==> config.mk <==
export PLATFORM = asap7
export DESIGN_NAME = dht11_emu
export DESIGN_NICKNAME = d
export VERILOG_FILES = /design/src/rtl/dht11_pkg.sv /design/src/rtl/dht11_emu_us_tick.sv /design/src/rtl/dht11_emu.sv
export SDC_FILE = /design/constraint.sdc
export NUM_CORES = 1
export LEC_CHECK = 0
export ABC_AREA = 1
export BUFFER_PORTS_ARGS = -buffer_cell BUFx2_ASAP7_75t_R
export CAP_MARGIN = 5
export CORE_MARGIN = 1.5
export CORE_UTILIZATION = 40
export CORNER = BC
export CTS_CLUSTER_SIZE = 14
export DETAILED_ROUTE_END_ITERATION = 10
export PLACE_DENSITY = 0.6
export SLEW_MARGIN = 20
export SYNTH_ARGS = -nofsm -noshare
export SYNTH_HDL_FRONTEND = slang
export SYNTH_SLANG_ARGS = --single-unit
==> constraint.sdc <==
# times in ps, capacitances in fF
create_clock -name CLK -period 340 [get_ports CLK]
set_input_delay 17 -clock CLK [delete_from_list [all_inputs] [get_ports CLK]]
set_output_delay 17 -clock CLK [all_outputs]
set_load 2 [all_outputs]
==> src/rtl/dht11_pkg.sv <==
// dht11_pkg: DHT11 responder states and default protocol timing in microseconds
package dht11_pkg;
    typedef enum logic [2:0] {
        IDLE, START, DELAY, RSP_LO, RSP_HI, BIT_LO, BIT_HI, END_LO
    } dht11_state_t;
    localparam int DEF_CCL_SZ         = 50;
    localparam int DEF_BYTE_SZ        = 8;
    localparam int DEF_DATA_SZ        = 40;
    localparam int DEF_VALUE_SZ       = 16;
    localparam int DEF_T_START_MIN_US = 18000;
    localparam int DEF_T_WAIT_US      = 30;
    localparam int DEF_T_RSP_LO_US    = 80;
    localparam int DEF_T_RSP_HI_US    = 80;
    localparam int DEF_T_BIT_LO_US    = 50;
    localparam int DEF_T_ZERO_HI_US   = 26;
    localparam int DEF_T_ONE_HI_US    = 70;
endpackage

==> src/rtl/dht11_emu_us_tick.sv <==
// us_tick: CCL_SZ-cycle prescaler emitting a one-cycle tick per microsecond
//   clk  : system clock
//   rst  : synchronous active-high reset
//   clr  : synchronous restart of the microsecond period
//   tick : high for the last cycle of every microsecond
module us_tick #(
    parameter int CCL_SZ = 50
) (
    input  logic clk,
    input  logic rst,
    input  logic clr,
    output logic tick
);
    localparam int W = $clog2(CCL_SZ + 1);
    logic [W-1:0] cnt;
    assign tick = cnt == W'(CCL_SZ - 1);
    always_ff @(posedge clk)
        if (rst || clr || tick) cnt <= '0;
        else cnt <= cnt + 1'b1;
endmodule

==> src/rtl/dht11_emu.sv <==
// dht11_emu: DHT11 sensor emulator driving response preamble and 40-bit frame open-drain
//   CLK, RST       : clock, synchronous active-high reset
//   I_HUM, I_TEMP  : {integer, decimal} values latched at start accept
//   I_DHT11        : asynchronous data line sample
//   O_DHT11_OE     : 1 pulls the line low, 0 releases
//   O_BUSY         : high from start accept through end of frame
//   O_DONE, O_ERR  : one-cycle pulses on frame complete / too-short host start
//   I_CORRUPT      : only with DHT11_EMU_CHK_ERR_EN; inverts the sent checksum
module dht11_emu
    import dht11_pkg::*;
#(
    parameter int CCL_SZ         = DEF_CCL_SZ,
    parameter int BYTE_SZ        = DEF_BYTE_SZ,
    parameter int DATA_SZ        = DEF_DATA_SZ,
    parameter int VALUE_SZ       = DEF_VALUE_SZ,
    parameter int T_START_MIN_US = DEF_T_START_MIN_US,
    parameter int T_WAIT_US      = DEF_T_WAIT_US,
    parameter int T_RSP_LO_US    = DEF_T_RSP_LO_US,
    parameter int T_RSP_HI_US    = DEF_T_RSP_HI_US,
    parameter int T_BIT_LO_US    = DEF_T_BIT_LO_US,
    parameter int T_ZERO_HI_US   = DEF_T_ZERO_HI_US,
    parameter int T_ONE_HI_US    = DEF_T_ONE_HI_US
) (
    input  logic                CLK,
    input  logic                RST,
    input  logic [VALUE_SZ-1:0] I_HUM,
    input  logic [VALUE_SZ-1:0] I_TEMP,
    input  logic                I_DHT11,
    output logic                O_DHT11_OE,
    output logic                O_BUSY,
    output logic                O_DONE,
    output logic                O_ERR
`ifdef DHT11_EMU_CHK_ERR_EN
    ,
    input  logic                I_CORRUPT
`endif
);
    localparam int IW = $clog2(DATA_SZ);
    dht11_state_t       state, next;
    logic [2:0]         sync;
    logic               rise, fall, tick, clr, done_t, start_ok, latch;
    logic [15:0]        us, dur;
    logic [IW-1:0]      idx;
    logic [DATA_SZ-1:0] frame;
    logic [BYTE_SZ-1:0] chk, chk_tx;

    // sync[1:0] is the synchronizer, sync[2] the edge register
    assign rise     = sync[1] & ~sync[2];
    assign fall     = ~sync[1] & sync[2];
    // restarting the timebase on every state change makes an N us state exactly N*CCL_SZ cycles
    assign clr      = next != state;
    assign start_ok = us >= 16'(T_START_MIN_US);
    assign latch    = state == START && rise && start_ok;
    assign done_t   = tick && us == dur - 16'd1;
    assign chk      = I_HUM[2*BYTE_SZ-1:BYTE_SZ] + I_HUM[BYTE_SZ-1:0]
                    + I_TEMP[2*BYTE_SZ-1:BYTE_SZ] + I_TEMP[BYTE_SZ-1:0];
`ifdef DHT11_EMU_CHK_ERR_EN
    assign chk_tx   = chk ^ {BYTE_SZ{I_CORRUPT}};
`else
    assign chk_tx   = chk;
`endif
    assign dur = state == DELAY  ? 16'(T_WAIT_US)
               : state == RSP_LO ? 16'(T_RSP_LO_US)
               : state == RSP_HI ? 16'(T_RSP_HI_US)
               : state == BIT_HI ? (frame[idx] ? 16'(T_ONE_HI_US) : 16'(T_ZERO_HI_US))
               : 16'(T_BIT_LO_US);

    us_tick #(.CCL_SZ(CCL_SZ)) u_tick (.clk(CLK), .rst(RST), .clr(clr), .tick(tick));

    always_ff @(posedge CLK) begin
        sync <= RST ? '1 : {sync[1:0], I_DHT11};
        // the START count saturates so an arbitrarily long hold stays a valid start
        if (RST || clr) us <= '0;
        else if (tick && !(state == START && start_ok)) us <= us + 16'd1;
        if (RST) begin
            frame <= '0;
            idx   <= '0;
        end else if (latch) begin
            frame <= {I_HUM, I_TEMP, chk_tx};
            idx   <= IW'(DATA_SZ - 1);
        end else if (state == BIT_HI && done_t && idx != '0) begin
            idx   <= idx - 1'b1;
        end
    end

    always_ff @(posedge CLK)
        state <= RST ? IDLE : next;

    always_comb begin
        next = state;
        case (state)
            IDLE:    if (fall) next = START;
            START:   if (rise) next = start_ok ? DELAY : IDLE;
            DELAY:   if (done_t) next = RSP_LO;
            RSP_LO:  if (done_t) next = RSP_HI;
            RSP_HI:  if (done_t) next = BIT_LO;
            BIT_LO:  if (done_t) next = BIT_HI;
            BIT_HI:  if (done_t) next = idx == '0 ? END_LO : BIT_LO;
            END_LO:  if (done_t) next = IDLE;
            default: next = IDLE;
        endcase
    end

    always_comb begin
        O_DHT11_OE = state inside {RSP_LO, BIT_LO, END_LO};
        O_BUSY     = !(state inside {IDLE, START});
        O_DONE     = state == END_LO && done_t;
        O_ERR      = state == START && rise && !start_ok;
    end
endmodule

==> asap7_excerpts/config.mk <==
# Some lines of asap7/config.mk
# A value set with ?= is a default, which the design's own settings replace.
export DONT_USE_CELLS          = *x1p*_ASAP7* *xp*_ASAP7*
export DONT_USE_CELLS          += SDF* ICG*
export IO_PLACER_H             ?= M4
export IO_PLACER_V             ?= M5
export PLACE_DENSITY ?= 0.60
export MIN_ROUTING_LAYER       ?= M2
export MIN_CLK_ROUTING_LAYER   ?= M4
export MAX_ROUTING_LAYER       ?= M7
==> asap7_excerpts/tech.lef <==
# Some lines of asap7/lef/asap7_tech_1x_201209.lef
LAYER M2
  TYPE ROUTING ;
  DIRECTION HORIZONTAL ;
  WIDTH 0.018 ;
  PITCH 0.045 0.036 ;
END M2
LAYER M3
  TYPE ROUTING ;
  DIRECTION VERTICAL ;
  PITCH 0.036 ;
  WIDTH 0.018 ;
END M3
LAYER M4
  TYPE ROUTING ;
  DIRECTION HORIZONTAL ;
  PITCH 0.048 ;
  WIDTH 0.024 ;
END M4
LAYER M5
  TYPE ROUTING ;
  DIRECTION VERTICAL ;
  PITCH 0.048 ;
  WIDTH 0.024 ;
END M5
LAYER M6
  TYPE ROUTING ;
  DIRECTION HORIZONTAL ;
  PITCH 0.064 ;
  WIDTH 0.032 ;
END M6
LAYER M7
  TYPE ROUTING ;
  DIRECTION VERTICAL ;
  PITCH 0.064 ;
  WIDTH 0.032 ;
  TYPE ROUTING ;
  DIRECTION VERTICAL ;
END M7
# Some lines of asap7/lef/asap7sc7p5t_28_R_1x_220121a.lef
SITE asap7sc7p5t
  CLASS CORE ;
  SIZE 0.054 BY 0.270 ;
END asap7sc7p5t
==> asap7_excerpts/setRC.tcl <==
# Some lines of asap7/setRC.tcl
# kohm/um and fF/um, for estimates until the routed wires are extracted.
set_layer_rc -layer M2 -resistance 4.62311E-02 -capacitance 1.84542E-01
set_layer_rc -layer M3 -resistance 3.63251E-02 -capacitance 1.53955E-01
set_layer_rc -layer M4 -resistance 2.03083E-02 -capacitance 1.89434E-01
set_layer_rc -layer M5 -resistance 1.93005E-02 -capacitance 1.71593E-01
set_layer_rc -layer M6 -resistance 1.18619E-02 -capacitance 1.76146E-01
set_layer_rc -layer M7 -resistance 1.25311E-02 -capacitance 1.47030E-01
set_wire_rc -signal -resistance 3.23151E-02 -capacitance 1.73323E-01
set_wire_rc -clock -resistance 5.13971E-02 -capacitance 1.44549E-01
==> asap7_excerpts/cells.lib <==
/* Parts of the Liberty data used for synthesis and timing (excerpt, values as in the source).
   Cells: for some kinds of gate, the type with the most instances after synthesis of run 1. Some
   cells of the worst setup path after layout of run 1 are included. Some of that path's arcs have
   their delay table, with only the index points near the path's slews and loads. All files have the
   units and conditions of the first. Other cells, attributes and tables are omitted. */
/* asap7/lib/NLDM/asap7sc7p5t_AO_RVT_FF_nldm_211120.lib.gz */
library (asap7sc7p5t_AO_RVT_FF_nldm_211120) {
  delay_model : table_lookup;
  capacitive_load_unit (1,ff);
  leakage_power_unit : "1pW";
  time_unit : "1ps";
  voltage_unit : "1V";
  nom_temperature : 0;
  nom_voltage : 0.77;
  operating_conditions (PVT_0P77V_0C) {
    process : 1;
    temperature : 0;
    voltage : 0.77;
  }
  lu_table_template (delay_template_7x7_x1) {
    variable_1 : input_net_transition;
    variable_2 : total_output_net_capacitance;
  }
  cell (AOI21x1_ASAP7_75t_R) {
    area : 0.11664;
    pin (Y) {
      direction : output;
      function : "(!A1 * !B) + (!A2 * !B)";
      max_capacitance : 23.04;
      timing () {
        related_pin : "A1";
        timing_sense : negative_unate;
        timing_type : combinational;
        cell_fall (delay_template_7x7_x1) {
          index_1 ("5, 10, 20");
          index_2 ("1.44, 2.88, 5.76");
          values ( \
            "7.81533, 10.717, 16.4825", \
            "9.24866, 12.1756, 17.986", \
            "11.6772, 15.1407, 21.0177" \
          );
        }
      }
    }
    pin (A1) {
      direction : input;
      capacitance : 1.23979;
    }
    pin (A2) {
      direction : input;
      capacitance : 1.08977;
    }
    pin (B) {
      direction : input;
      capacitance : 1.24162;
    }
  }
}
/* asap7/lib/NLDM/asap7sc7p5t_INVBUF_RVT_FF_nldm_220122.lib.gz */
library (asap7sc7p5t_INVBUF_RVT_FF_nldm_211120) {
  cell (INVx1_ASAP7_75t_R) {
    area : 0.04374;
    leakage_power () {
      value : 32.6162;
    }
    pin (Y) {
      direction : output;
      function : "!A";
      max_capacitance : 46.08;
    }
    pin (A) {
      direction : input;
      capacitance : 0.683716;
    }
  }
}
/* asap7/lib/NLDM/asap7sc7p5t_OA_RVT_FF_nldm_211120.lib.gz */
library (asap7sc7p5t_OA_RVT_FF_nldm_211120) {
  lu_table_template (delay_template_7x7_x1) {
    variable_1 : input_net_transition;
    variable_2 : total_output_net_capacitance;
  }
  cell (OAI21x1_ASAP7_75t_R) {
    area : 0.11664;
    pin (Y) {
      direction : output;
      function : "(!A1 * !A2) + (!B)";
      max_capacitance : 46.08;
      timing () {
        related_pin : "A2";
        timing_sense : negative_unate;
        timing_type : combinational;
        cell_rise (delay_template_7x7_x1) {
          index_1 ("5, 10, 20");
          index_2 ("1.44, 2.88");
          values ( \
            "9.5004, 13.1941", \
            "10.7015, 14.4116", \
            "12.7978, 16.8088" \
          );
        }
      }
    }
    pin (A1) {
      direction : input;
      capacitance : 1.23921;
    }
    pin (A2) {
      direction : input;
      capacitance : 1.07892;
    }
    pin (B) {
      direction : input;
      capacitance : 1.37889;
    }
  }
}
/* asap7/lib/NLDM/asap7sc7p5t_SIMPLE_RVT_FF_nldm_211120.lib.gz */
library (asap7sc7p5t_SIMPLE_RVT_FF_nldm_250407) {
  lu_table_template (delay_template_7x7) {
    variable_1 : input_net_transition;
    variable_2 : total_output_net_capacitance;
  }
  cell (AND3x1_ASAP7_75t_R) {
    area : 0.08748;
    pin (Y) {
      direction : output;
      function : "(A * B * C)";
      max_capacitance : 46.08;
      timing () {
        related_pin : "C";
        timing_sense : positive_unate;
        timing_type : combinational;
        cell_fall (delay_template_7x7) {
          index_1 ("10, 20");
          index_2 ("1.44, 2.88");
          values ( \
            "15.0537, 18.5917", \
            "17.9579, 21.5274" \
          );
        }
      }
    }
    pin (A) {
      direction : input;
      capacitance : 0.653322;
    }
    pin (B) {
      direction : input;
      capacitance : 0.612447;
    }
    pin (C) {
      direction : input;
      capacitance : 0.645417;
    }
  }
  cell (NAND2x1_ASAP7_75t_R) {
    area : 0.08748;
    cell_leakage_power : 73.0228;
    leakage_power () {
      value : 73.0228;
    }
    pin (Y) {
      direction : output;
      function : "(!A) + (!B)";
      max_capacitance : 46.08;
    }
    pin (A) {
      direction : input;
      capacitance : 1.07898;
    }
    pin (B) {
      direction : input;
      capacitance : 1.08055;
    }
  }
  cell (NAND2x2_ASAP7_75t_R) {
    area : 0.1458;
    pin (Y) {
      direction : output;
      function : "(!A) + (!B)";
      max_capacitance : 92.16;
      timing () {
        related_pin : "B";
        timing_sense : negative_unate;
        timing_type : combinational;
        cell_rise (delay_template_7x7) {
          index_1 ("5, 10, 20");
          index_2 ("1.44, 2.88");
          values ( \
            "6.34255, 8.44249", \
            "7.92297, 10.0419", \
            "10.1703, 12.9648" \
          );
        }
      }
    }
    pin (A) {
      direction : input;
      capacitance : 2.09909;
    }
    pin (B) {
      direction : input;
      capacitance : 2.22176;
    }
  }
}
/* asap7/lib/NLDM/asap7sc7p5t_SEQ_RVT_FF_nldm_220123.lib */
library (asap7sc7p5t_SEQ_RVT_FF_nldm_220123) {
  cell (DFFHQNx1_ASAP7_75t_R) {
    area : 0.2916;
    leakage_power () {
      value : 150.698;
    }
    pin (QN) {
      direction : output;
      function : "IQN";
      max_capacitance : 46.08;
    }
    pin (CLK) {
      direction : input;
      capacitance : 0.52201;
    }
    pin (D) {
      direction : input;
      capacitance : 0.62135;
    }
    ff (IQN,IQNN) {
      clocked_on : "CLK";
      next_state : "!D";
    }
  }
}
* The excerpt's cells in the synthesized netlist of run 1
** Cells by type
- INVx1 :: number 87, total area 3.805 um^2
- DFFHQNx1 :: number 74, total area 21.578 um^2
- NAND2x1 :: number 58, total area 5.074 um^2
- AOI21x1 :: number 53, total area 6.182 um^2
- OAI21x1 :: number 41, total area 4.782 um^2
- AND3x1 :: number 16, total area 1.400 um^2
- NAND2x2 :: number 4, total area 0.583 um^2
- types not in the excerpt (30) :: number 261, total area 32.397 um^2
- all cells :: number 594, total area 75.801 um^2

* Slew, load and delay along the final worst setup path of run 1
Extracted parasitics: loads include the wires, and delays are computed at the effective capacitance, not at the whole load.
** Start of the path
- Path type :: register to output
- Launch clock arrival :: 47.5 ps
** Arcs
- DFFHQNx2 :: pins CLK->QN, edges rise->rise, wire delay to the input 0.0 ps, input transition 18.6 ps, fanout 1, load 1.37 fF, cell delay 43.0 ps, arrival at the output 90.5 ps
- BUFx6f :: pins A->Y, edges rise->rise, wire delay to the input 0.1 ps, input transition 14.6 ps, fanout 5, load 12.65 fF, cell delay 18.4 ps, arrival at the output 109.0 ps
- INVx6 :: pins A->Y, edges rise->fall, wire delay to the input 0.7 ps, input transition 17.3 ps, fanout 6, load 7.58 fF, cell delay 8.3 ps, arrival at the output 118.0 ps
- BUFx6f :: pins A->Y, edges fall->fall, wire delay to the input 1.5 ps, input transition 12.6 ps, fanout 3, load 6.17 fF, cell delay 15.4 ps, arrival at the output 134.9 ps
- NAND2x2 :: pins B->Y, edges fall->rise, wire delay to the input 1.1 ps, input transition 10.0 ps, fanout 1, load 0.64 fF, cell delay 6.7 ps, arrival at the output 142.8 ps
- AND2x2 :: pins A->Y, edges rise->rise, wire delay to the input 0.0 ps, input transition 12.0 ps, fanout 1, load 1.30 fF, cell delay 15.7 ps, arrival at the output 158.5 ps
- OAI21x1 :: pins A1->Y, edges rise->fall, wire delay to the input 0.1 ps, input transition 8.0 ps, fanout 1, load 2.09 fF, cell delay 9.0 ps, arrival at the output 167.7 ps
- AOI21x1 :: pins A1->Y, edges fall->rise, wire delay to the input 0.5 ps, input transition 18.1 ps, fanout 2, load 2.66 fF, cell delay 15.0 ps, arrival at the output 183.2 ps
- NOR2x1 :: pins B->Y, edges rise->fall, wire delay to the input 0.2 ps, input transition 26.1 ps, fanout 1, load 1.11 fF, cell delay 11.0 ps, arrival at the output 194.4 ps
- NAND2x1 :: pins A->Y, edges fall->rise, wire delay to the input 0.1 ps, input transition 13.9 ps, fanout 1, load 1.52 fF, cell delay 12.9 ps, arrival at the output 207.3 ps
- AOI21x1 :: pins A1->Y, edges rise->fall, wire delay to the input 0.1 ps, input transition 17.3 ps, fanout 3, load 3.69 fF, cell delay 15.7 ps, arrival at the output 223.1 ps
- BUFx3 :: pins A->Y, edges fall->fall, wire delay to the input 0.8 ps, input transition 23.0 ps, fanout 1, load 1.15 fF, cell delay 17.2 ps, arrival at the output 241.2 ps
- OAI21x1 :: pins A2->Y, edges fall->rise, wire delay to the input 0.1 ps, input transition 5.9 ps, fanout 2, load 2.40 fF, cell delay 12.1 ps, arrival at the output 253.3 ps
- NOR2x1 :: pins B->Y, edges rise->fall, wire delay to the input 0.3 ps, input transition 25.7 ps, fanout 1, load 1.37 fF, cell delay 12.0 ps, arrival at the output 265.5 ps
- OAI21x1 :: pins A2->Y, edges fall->rise, wire delay to the input 0.1 ps, input transition 15.2 ps, fanout 2, load 1.83 fF, cell delay 12.8 ps, arrival at the output 278.4 ps
- BUFx3 :: pins A->Y, edges rise->rise, wire delay to the input 0.3 ps, input transition 17.7 ps, fanout 1, load 2.57 fF, cell delay 16.4 ps, arrival at the output 295.1 ps
- NOR3x2 :: pins C->Y, edges rise->fall, wire delay to the input 0.2 ps, input transition 8.8 ps, fanout 2, load 1.52 fF, cell delay 10.8 ps, arrival at the output 306.1 ps
- AND3x1 :: pins C->Y, edges fall->fall, wire delay to the input 0.2 ps, input transition 12.7 ps, fanout 2, load 1.61 fF, cell delay 16.2 ps, arrival at the output 322.4 ps
- BUFx3 :: pins A->Y, edges fall->fall, wire delay to the input 0.1 ps, input transition 10.8 ps, fanout 1, load 2.33 fF, cell delay 14.9 ps, arrival at the output 337.4 ps
** End of the path
- Arrival time :: 337.8 ps
- Required time :: 323.0 ps
- Path slack :: -14.8 ps

==> metrics.md, run 1 <==
| Metric | Value |
|---|---|
| Crit Path Max Fanout | 6 |
| Initial core utilization | 40.94% |
| Critical Path RT | 323 ps |
| Sequential area share after synthesis | 28.47% |
| Total die area | 281.1 µm² |
| Num CTS Buffers | 9 |
| CTS max path bufs | 2 |
| Number of detailed-route iterations in the first pass | 4 |
| Nets | 779 |
| Worst skew pair latency | 49 ps |
| Pleak | 62.63 nW |
| Vias in the first global route | 5321 |
| DP Wirelength | 1.149 mm |
| Htree depth | 3 |
| Reg2Reg Setup Slack | -6 ps |
| Slew @ Worst Pin | 80.84 ps |
| Startpoint types | register |
| Final Setup Violations | 15 |
| Share of layout cells above drive strength 1 | 41.12% |
| Via Count | 5390 |
| Cell area after synthesis | 75.80 µm² |
| Wire length on M4 | 102 µm |
| Post-DRT Antenna Nets | 0 |
| Mean Syn Cell Area | 0.1276 µm² |
| DRC Markers | 0 |
| Antenna cell count | 0 |
| GPL Wtd Cong | 0.5228 |
| Total global-route track usage | 6.911% |
| Hold path cells | 3 |
| Clock sink count | 74 |
| Status | finished, violations left |
| Synth cell types | 37 |
| CP Capture Type | output pin |
| Pins Over Slew Limit | 0 |
| Mapped Cells | 594 |
| Worst Setup Path Type | register to output pin |
| Min setup slack post-route | -14.75 ps |
| Clk slew on worst S/H paths | 20 ps |
| WP data arrival | 338 ps |
| Die Ht | 16.77 µm |
| Tmin final | 354.8 ps |
| DRT iter0 DRCs | 105 |
| M2 WL | 600 µm |
| Failing checks | setup timing |
| Via density | 6.478 |
| Final setup TNS | -53.19 ps |
| Site row count | 50 |
| Max Cap Viol | 0 |
| Worst Reg-to-Reg Cells | 20 |
| Non-filler instance count after layout | 832 |
| Yosys Warn Count | 1 |
| First-pass GRT wire length | 2.526 mm |
| Pwr dens | 7937 nW/µm² |
| Post-Route Skew | 3.902 ps |
| Final Hold Viols | 0 |
| Worst slew margin | 74.74% |
| Worst hold-check path type | primary input to register |
| P&R area growth vs syn | 18.93% |
| M3 WL | 767 µm |
| Pin count of the biggest net entering global routing | 32 |
| FF+latch count, synth | 74 |
| Die Span X | 16.77 µm |
| CTS tree | done |
| # placed instances | 735 |
| Syn Nets | 646 |
| FILL cells | 943 |
| Total gr overflow | 0 |
| Routed wire length | 1.538 mm |
| Peak supply drop | 2489 µV |
| Core footprint | 185.2 µm² |
| Tcrit/Tclk final | 104.3% |
| RSZ-0062 raised after global routing | true |
| CTS root buf | BUFx4 |
| Post-DR wirelength/cell | 1.849 µm |
| I/O Buffers | 38 |
| Achievable Freq | 2819 MHz |
| I/O Pins | 39 |
## cells in the final DEF (no fill, tap or decap), drive strengths merged
cell	n
AOI22	1
AOI21	53
AND2	16
NAND2	62
OR4	2
OR3	1
OR2	6
DFFHQN	74
AND3	16
OA31	1
AO21	31
AND4	4
XOR2	24
OAI22	2
OAI21	41
AND5	3
OA211	19
XNOR2	3
BUF	166
FA	17
NOR3	15
OR5	1
NAND3	5
INV	94
OA22	1
NOR2	47
OA21	27
## power by group
group | switching (W) | internal [W] | leakage [nW] | total, W
sequential | 0.00000238 | 0.000329 | 12.2 | 0.000331
combinational | 0.0000746 | 0.0000775 | 49.2 | 0.000152
clock | 0.000126 | 0.000106 | 1.31 | 0.000232
total | 0.000203 | 0.000512 | 62.6 | 0.000716
## per-layer routing
metal	GRT usage (%)	up-vias	part of all wire, %
M7	0	-	0
M6	0	0	0
M5	2.676	0	4.4
M4	1.468	54	6.6
M3	13.85	201	50
M2	15.57	2986	39
M1	-	2149	-
## sequential cells by signal (all words and copies together), names as in the netlist
register,count
idx,6
state,3
u_tick.cnt,6
us,16
sync,3
frame,40
## cell families (layout without fill, tap and decap cells)
group / count (synthesis) / count (layout) / share of synthesized area, %
buf+inv: 122 / 260 / 10.00
flops: 74 / 74 / 28.47
xor+xnor: 27 / 27 / 5.713
fa+ha+maj: 17 / 17 / 4.578
simple gates: 178 / 178 / 25.58
compound gates: 176 / 176 / 25.66
## critical path: stages, from the launching register on
cell and delay, ps:
DFFHQNx2 43, BUFx6f 18, INVx6 8, BUFx6f 15, NAND2x2 7, AND2x2 16, OAI21x1 9, AOI21x1 15
NOR2x1 11, NAND2x1 13, AOI21x1 16, BUFx3 17, OAI21x1 12, NOR2x1 12, OAI21x1 13, BUFx3 16
NOR3x2 11, AND3x1 16, BUFx3 15
## cells in the mapped netlist
library cell	n	area share, %
INVx1	87	5.0
DFFHQNx1	74	28
NAND2x1	58	6.7
AOI21x1	53	8.2
OAI21x1	41	6.3
NOR2x1	33	3.8
AO21x1	31	3.6
OA21x2	27	3.6
XOR2x2	24	5.1
BUFx2	19	1.8
OA211x2	19	2.9
FAx1	17	4.6
AND3x1	16	1.8
AND2x2	15	1.7
NOR2x2	14	2.7
NOR3x2	8	3.1
NOR3x1	7	1.5
OR2x2	6	0.69
BUFx6f	5	0.96
NAND3x1	5	1.1
AND4x1	4	0.54
BUFx12f	4	1.4
NAND2x2	4	0.77
AND5x1	3	0.46
INVx2	3	0.23
XNOR2x2	3	0.63
BUFx4f	2	0.31
OAI22x1	2	0.38
OR4x1	2	0.27
AND2x4	1	0.19
AOI22x1	1	0.19
BUFx3	1	0.12
INVx6	1	0.15
OA22x2	1	0.19
OA31x2	1	0.29
OR3x1	1	0.12
OR5x1	1	0.15
## metrics by stage
step	area (µm²)	setup slack [ps]	hold slack (ps)	total power, W	utilization [%]
after floorplan	75.80	-30.60	19.74	0.0004529	-
after global placement	81.17	-24.41	31.24	0.0004816	43.83
after detailed placement	81.17	-30.18	30.64	0.0004823	43.83
after CTS	89.22	-16.28	0.05096	0.0007166	48.18
after global routing	90.15	-30.20	0.1072	0.0007349	48.69
final	90.15	-14.75	2.568	0.0007155	48.69
## path summary, 6_finish.rpt
kind	startpoint	endpoint
setup reg to reg	idx[0]	us[1]
hold reg to reg	sync[0]	sync[1]
hold / removal	I_HUM[3]	frame[27]
setup / recovery	idx[0]	O_DONE
## cell type report
class / count / area [µm²] / area share [%]
inverter: 91 / 4.126 / 4.577
sequential: 74 / 21.59 / 23.95
multi-input combinational: 398 / 46.83 / 51.95
clock buffer: 13 / 1.458 / 1.617
tap: 100 / 2.916 / 3.235
timing repair buffer: 153 / 12.98 / 14.39
clock inverter: 3 / 0.2479 / 0.2749
## timing repair
item	4_1_cts	5_1_grt
setup endpoints to repair	20	24
endpoints found under the hold margin	36	7
hold buffers	45	7
pin swaps	18	25
gates cloned	2	0
gates resized for setup	11	3
setup buffers	24	6
Power figures use the tool's default switching activity.
==> run 2, diff against run 1 <==
- CORE_MARGIN: 1.5 -> 1
==> metrics.md, run 2 (synthesis results as in run 1) <==
| Metric | Value |
|---|---|
| Pwr dens | 8754 nW/µm² (was 7937 nW/µm²) |
| Total die area | 248.6 µm² (was 281.1 µm²) |
| Max FFs per register | 40 (unchanged) |
| Hold slack | 3.805 ps (was 2.568 ps) |
| Crit Path Max Fanout | 10 (was 6) |
| Post-Route Skew | 4.224 ps (was 3.902 ps) |
| Sequential share of power | 42.1% (was 46.3%) |
| Max Cap Viol | 0 (unchanged) |
| Vias in the first global route | 5244 (was 5321) |
| Critical Path RT | 377 ps (was 323 ps) |
| Clock sink count | 74 (unchanged) |
| CTS tree | done (unchanged) |
| Final Hold Viols | 0 (unchanged) |
| Initial core utilization | 40.94% (unchanged) |
| Tmin final | 337.7 ps (was 354.8 ps) |
| Pin count of the biggest net entering global routing | 32 (unchanged) |
| Slew @ Worst Pin | 79.11 ps (was 80.84 ps) |
| Achievable Freq | 2961 MHz (was 2819 MHz) |
| R2R Path Start | idx[0] (unchanged) |
| Total global-route track usage | 7.805% (was 6.911%) |
| First-pass GRT wire length | 2.481 mm (was 2.526 mm) |
| M3 WL | 771 µm (was 767 µm) |
| Worst Reg-to-Reg Cells | 19 (was 20) |
| Sw power | 0.0002064 W (was 0.0002031 W) |
| Reg2Reg Setup Slack | 2 ps (was -6 ps) |
| Hold Path End | frame[11] (was frame[27]) |
| Number of detailed-route iterations in the first pass | 3 (was 4) |
| Via Count | 5227 (was 5390) |
| Num CTS Buffers | 9 (unchanged) |
| Tcrit/Tclk final | 99.33% (was 104.3%) |
| Worst skew pair latency | 49 ps (about the same) |
| Antenna cell count | 0 (unchanged) |
| RSZ-0062 raised after global routing | true (unchanged) |
| M2 WL | 596 µm (was 600 µm) |
| CTS max path bufs | 2 (unchanged) |
| Non-filler instance count after layout | 814 (was 832) |
| Site row count | 50 (unchanged) |
| Dpl ws | -28.61 ps (was -30.18 ps) |
| Clk slew on worst S/H paths | 19 ps (was 20 ps) |
| Htree depth | 3 (unchanged) |
| Cell-internal power | 0.0005787 W (was 0.0005124 W) |
| Peak supply drop | 3662 µV (was 2489 µV) |
| I/O Buffers | 38 (unchanged) |
| Clock share of power | 38.8% (was 32.5%) |
| Min setup slack post-route | 2.261 ps (was -14.75 ps) |
| Post-DRT Antenna Nets | 0 (unchanged) |
| Die Ht | 15.77 µm (was 16.77 µm) |
| Pins Over Slew Limit | 0 (unchanged) |
| GPL Wtd Cong | 0.5499 (was 0.5228) |
| Die Span X | 15.77 µm (was 16.77 µm) |
| RR Endpoint | us[1] (unchanged) |
| Comb pwr share | 19.0% (was 21.3%) |
| DP Wirelength | 1.153 mm (was 1.149 mm) |
| Worst hold-check path type | primary input to register (unchanged) |
| Tot Pwr | 0.0007852 W (was 0.0007155 W) |
| Switching Fraction | 26.29% (was 28.38%) |
| Final setup TNS | 0 ps (was -53.19 ps) |
| Pleak | 62.92 nW (was 62.63 nW) |
| Final Setup Violations | 0 (was 15) |
| DRT iter0 DRCs | 75 (was 105) |
| P&R area growth vs syn | 18.33% (was 18.93%) |
| Core footprint | 185.2 µm² (unchanged) |
| Startpoint types | register (unchanged) |
| Via density | 6.421 (was 6.478) |
| I/O Pins | 39 (unchanged) |
| Status | finished, final reports clean (was finished, violations left) |
| Hold path cells | 3 (unchanged) |
| DRC Markers | 0 (unchanged) |
| Commonest non-fill, non-tap cell in the layout | BUFx2 (unchanged) |
| Top flop regs | frame (40), us (16) (unchanged) |
| Share of layout cells above drive strength 1 | 39.64% (was 41.12%) |
| Most frequent cells in the layout | 87 x BUFx2, 86 x INVx1, 73 x DFFHQNx1 (was 87 x BUFx2, 85 x INVx1, 73 x DFFHQNx1) |
| Total gr overflow | 0 (unchanged) |
| Min-delay src | I_TEMP[3] (was I_HUM[3]) |
| Nets | 761 (was 779) |
| # placed instances | 731 (was 735) |
| Worst slew margin | 75.28% (was 74.74%) |
| Top layer in use | M5 (unchanged) |
| Routed wire length | 1.498 mm (was 1.538 mm) |
| CP Capture Type | register (was output pin) |
| Wire length on M4 | 76 µm (was 102 µm) |
| Most flops, register | frame (unchanged) |
| Post-DR wirelength/cell | 1.840 µm (was 1.849 µm) |
| CTS root buf | BUFx4 (unchanged) |
| Worst Setup Path Type | register to register (was register to output pin) |
| WP data arrival | 374 ps (was 338 ps) |
-- run 2: cell types whose count changed in the layout (fill, tap and decap cells not counted), moves of 2 or more --
cell     previous run  this run
BUFx10              0         2
BUFx24              0         2
BUFx3              56        35
BUFx4f              3         1
NAND2x1            58        56
NAND2x2             4         6
-- run 2: timing repair --
action                                 4_1_cts  5_1_grt
setup buffers                               14        3
hold buffers                                46        4
endpoints found under the hold margin       35        4
setup endpoints to repair                    1       23
resized for setup                           20        3
pin swaps                                   18       18
-- run 2: worst max path at each step --
stage                     endpoint  slack (ps)     start  depth (start not counted)
after global routing        O_DONE         -12    idx[0]                         15
after detailed placement  frame[7]         -29  I_HUM[1]                         16
final                        us[1]           2    idx[0]                         19
after global placement    frame[7]         -24  I_HUM[1]                         16
after floorplan           frame[7]         -31  I_HUM[1]                         16
after CTS                   O_DONE        -0.7    idx[0]                         16
-- run 2: power by group through the flow --
stage / clock network (W) / registers (W) / logic [W]
2_1_floorplan: 0 / 0.000343 / 0.000110
3_3_place_gp: 0 / 0.000344 / 0.000136
3_5_place_dp: 0 / 0.000344 / 0.000137
4_1_cts: 0.000309 / 0.000331 / 0.000149
5_1_grt: 0.000318 / 0.000331 / 0.000156
6_report: 0.000305 / 0.000331 / 0.000150
-- run 2: per-stage QoR --
step	util, %	instance area, µm²
6_report	48.44	89.70
2_1_floorplan	-	75.80
3_5_place_dp	43.77	81.05
5_1_grt	48.44	89.70
3_3_place_gp	43.77	81.05
4_1_cts	48.06	89.00
-- run 2: area by class of cell --
| cell class | count | area (µm²) |
|---|---|---|
| Clock buffer | 13 | 2.143 |
| Tap cell | 100 | 2.916 |
| Fill cell | 959 | 95.47 |
| Sequential cell | 74 | 21.59 |
| Timing Repair Buffer | 135 | 11.77 |
| Multi-Input combinational cell | 398 | 46.87 |
| Inverter | 91 | 4.141 |
| Clock inverter | 3 | 0.2624 |
-- run 2: worst max-delay path, cell delays in order (launching register included) --
cell and delay [ps]:
DFFHQNx1 41, BUFx6f 20, BUFx12f 17, BUFx12f 13
NAND2x2 5, AOI21x1 10, OAI21x1 9, AOI21x1 15
NOR2x1 13, NAND2x1 12, AOI21x1 15, OAI21x1 21
NAND2x1 13, BUFx3 17, OAI21x1 8, NOR3x2 19
AOI21x1 16, OAI21x1 15, BUFx10 24, NOR3x1 11
-- run 2: layer usage --
layer / vias to the layer above / GRT usage, %
M7: - / 0
M6: 0 / 0
M5: 0 / 2.688
M4: 48 / 1.501
M3: 204 / 16.16
M2: 2863 / 17.45
M1: 2112 / -
==> run 3, diff against run 2 <==
- CAP_MARGIN: 5 -> default
- PLACE_DENSITY: 0.6 -> 0.58
- clock period: 340 -> 400 ps (I/O delays scaled with it)
==> metrics.md, run 3 (synthesis results as in run 1) <==
| Metric | Value |
|---|---|
| Status | finished, final reports clean (unchanged) |
| Nets | 714 (was 761) |
| GPL Wtd Cong | 0.5277 (was 0.5499) |
| Pwr dens | 7224 nW/µm² (was 8754 nW/µm²) |
| Layout Utilization | 45.28% (was 48.44%) |
| Startpoint types | register (unchanged) |
| Setup repair bufs after CTS | 0 (was 14) |
| Most flops, register | frame (unchanged) |
| Initial core utilization | 40.94% (unchanged) |
| Core footprint | 185.2 µm² (unchanged) |
| Total gr overflow | 0 (unchanged) |
| Total global-route track usage | 7.300% (was 7.805%) |
| FILL cells | 945 (was 959) |
| Worst skew pair latency | 49 ps (about the same) |
| WP data arrival | 359 ps (was 374 ps) |
| Number of detailed-route iterations in the first pass | 4 (was 3) |
| Antenna cell count | 0 (unchanged) |
| Slew @ Worst Pin | 103.1 ps (was 79.11 ps) |
| Htree depth | 3 (unchanged) |
| Share of layout cells above drive strength 1 | 34.93% (was 39.64%) |
| Worst Setup Path Type | register to output pin (was register to register) |
| Top flop regs | frame (40), us (16) (unchanged) |
| Via density | 6.568 (was 6.421) |
| Worst slew margin | 67.79% (was 75.28%) |
| Die Ht | 15.77 µm (unchanged) |
| Clock sink count | 74 (unchanged) |
| Final setup TNS | 0 ps (unchanged) |
| Storage element area | 21.59 µm² (unchanged) |
| Final Hold Viols | 0 (unchanged) |
| Achievable Freq | 2642 MHz |
| Multi-input logic area | 46.64 µm² (was 46.87 µm²) |
| CTS max path bufs | 2 (unchanged) |
| Final Setup Violations | 0 (unchanged) |
| Wire length on M4 | 79 µm (was 76 µm) |
| Vias in the first global route | 4889 (was 5244) |
| Post-Route Skew | 4.031 ps (was 4.224 ps) |
| RSZ-0062 raised after global routing | false (was true) |
| Most frequent cells in the layout | 86 x INVx1, 79 x BUFx2, 73 x DFFHQNx1 (was 87 x BUFx2, 86 x INVx1, 73 x DFFHQNx1) |
| Peak supply drop | 2046 µV (was 3662 µV) |
| Routed wire length | 1.409 mm (was 1.498 mm) |
| Worst hold-check path type | primary input to register (unchanged) |
| First-pass GRT wire length | 2.324 mm (was 2.481 mm) |
| M3 WL | 683 µm (was 771 µm) |
| Commonest non-fill, non-tap cell in the layout | INVx1 (was BUFx2) |
| Num CTS Buffers | 9 (unchanged) |
| Pleak | 54.40 nW (was 62.92 nW) |
| DRT iter0 DRCs | 94 (was 75) |
| M2 WL | 599 µm (was 596 µm) |
| Pin count of the biggest net entering global routing | 61 (was 32) |
| DP Wirelength | 1.081 mm (was 1.153 mm) |
| CTS root buf | BUFx4 (unchanged) |
| Clk slew on worst S/H paths | 18 ps (was 19 ps) |
| Tcrit/Tclk final | 94.64% |
| Max Cap Viol | 0 (unchanged) |
| Post-DRT Antenna Nets | 0 (unchanged) |
| Total die area | 248.6 µm² (unchanged) |
| DRC Markers | 0 (unchanged) |
| Site row count | 50 (unchanged) |
| Max FFs per register | 40 (unchanged) |
| Via Count | 5038 (was 5227) |
| I/O Buffers | 38 (unchanged) |
| CTS tree | done (unchanged) |
| Pins Over Slew Limit | 0 (unchanged) |
| Tmin final | 378.6 ps |
| CP Capture Type | output pin (was register) |
| Die Span X | 15.77 µm (unchanged) |
| Critical Path RT | 380 ps (was 377 ps) |
| Post-DR wirelength/cell | 1.837 µm (was 1.840 µm) |
| P&R area growth vs syn | 10.62% (was 18.33%) |
| Crit Path Max Fanout | 8 (was 10) |
| I/O Pins | 39 (unchanged) |
-- run 3: cell count changes in the layout (fill, tap and decap cells not counted), moves of 2 or more --
cell,before,now
NAND2x1,56,58
NAND2x2,6,4
BUFx12f,3,0
BUFx6f,8,3
BUFx2,87,79
BUFx3,35,9
BUFx10,2,0
-- run 3: timing repair --
action                     CTS  global route
resized for setup            0             1
hold buffers                35             3
hold endpoints to repair    29             3
setup endpoints to repair    0             1
-- run 3: power by group --
part           total [W]  switching (W)  internal [W]
sequential      0.000282     0.00000201      0.000280
clock           0.000206       0.000105      0.000101
combinational   0.000119      0.0000605     0.0000582
total           0.000606       0.000167      0.000439
-- run 3: final timing paths --
| kind | from | to | slack [ps] | depth (start not counted) |
|---|---|---|---|---|
| worst min register to register | sync[0] | sync[1] | 31 | 1 |
| worst max register to register | idx[1] | u_tick.cnt[5] | 26 | 15 |
| worst min-delay path | I_HUM[13] | frame[37] | 2 | 4 |
| worst max-delay path | idx[1] | O_DONE | 21 | 13 |
-- run 3: area by class of cell --
class	instances	share of cell area, %
Clock buffer	13	1.878
Clock inverter	3	0.2956
Inverter	91	4.903
Multi-Input combinational cell	398	55.63
Sequential cell	74	25.75
Tap cell	100	3.478
Timing Repair Buffer	88	8.068
-- run 3: routing by layer --
layer | GRT usage [%] | up-vias | share of wire, %
M7 | 0 | - | 0
M6 | 0 | 0 | 0
M5 | 2.390 | 0 | 3.3
M4 | 1.788 | 44 | 5.6
M3 | 14.17 | 180 | 48
M2 | 17.21 | 2796 | 43
M1 | - | 2018 | -
-- run 3: through the flow --
| stage | hold WS [ps] | setup slack [ps] | instances | instance area, µm² | total power [W] |
|---|---|---|---|---|---|
| after floorplan | 22.74 | 26.40 | 594 | 75.80 | 0.0003849 |
| after global placement | 31.15 | 21.55 | 713 | 79.24 | 0.0004030 |
| after detailed placement | 30.64 | 19.73 | 713 | 79.24 | 0.0004034 |
| after CTS | 0.1651 | 17.05 | 764 | 83.62 | 0.0006099 |
| after global routing | 0.1252 | 0.5546 | 767 | 83.85 | 0.0006238 |
| final | 2.131 | 21.45 | 767 | 83.85 | 0.0006057 |
-- run 3: critical path, stage by stage (launching register included) --
cell	delay [ps]
DFFHQNx1	59
INVx1	42
AOI21x1	20
OAI21x1	11
AOI21x1	17
NOR2x1	14
NAND2x1	11
AOI21x1	16
OAI21x1	29
NOR2x2	12
OAI21x1	19
NOR3x1	19
AND3x1	18
BUFx2	17
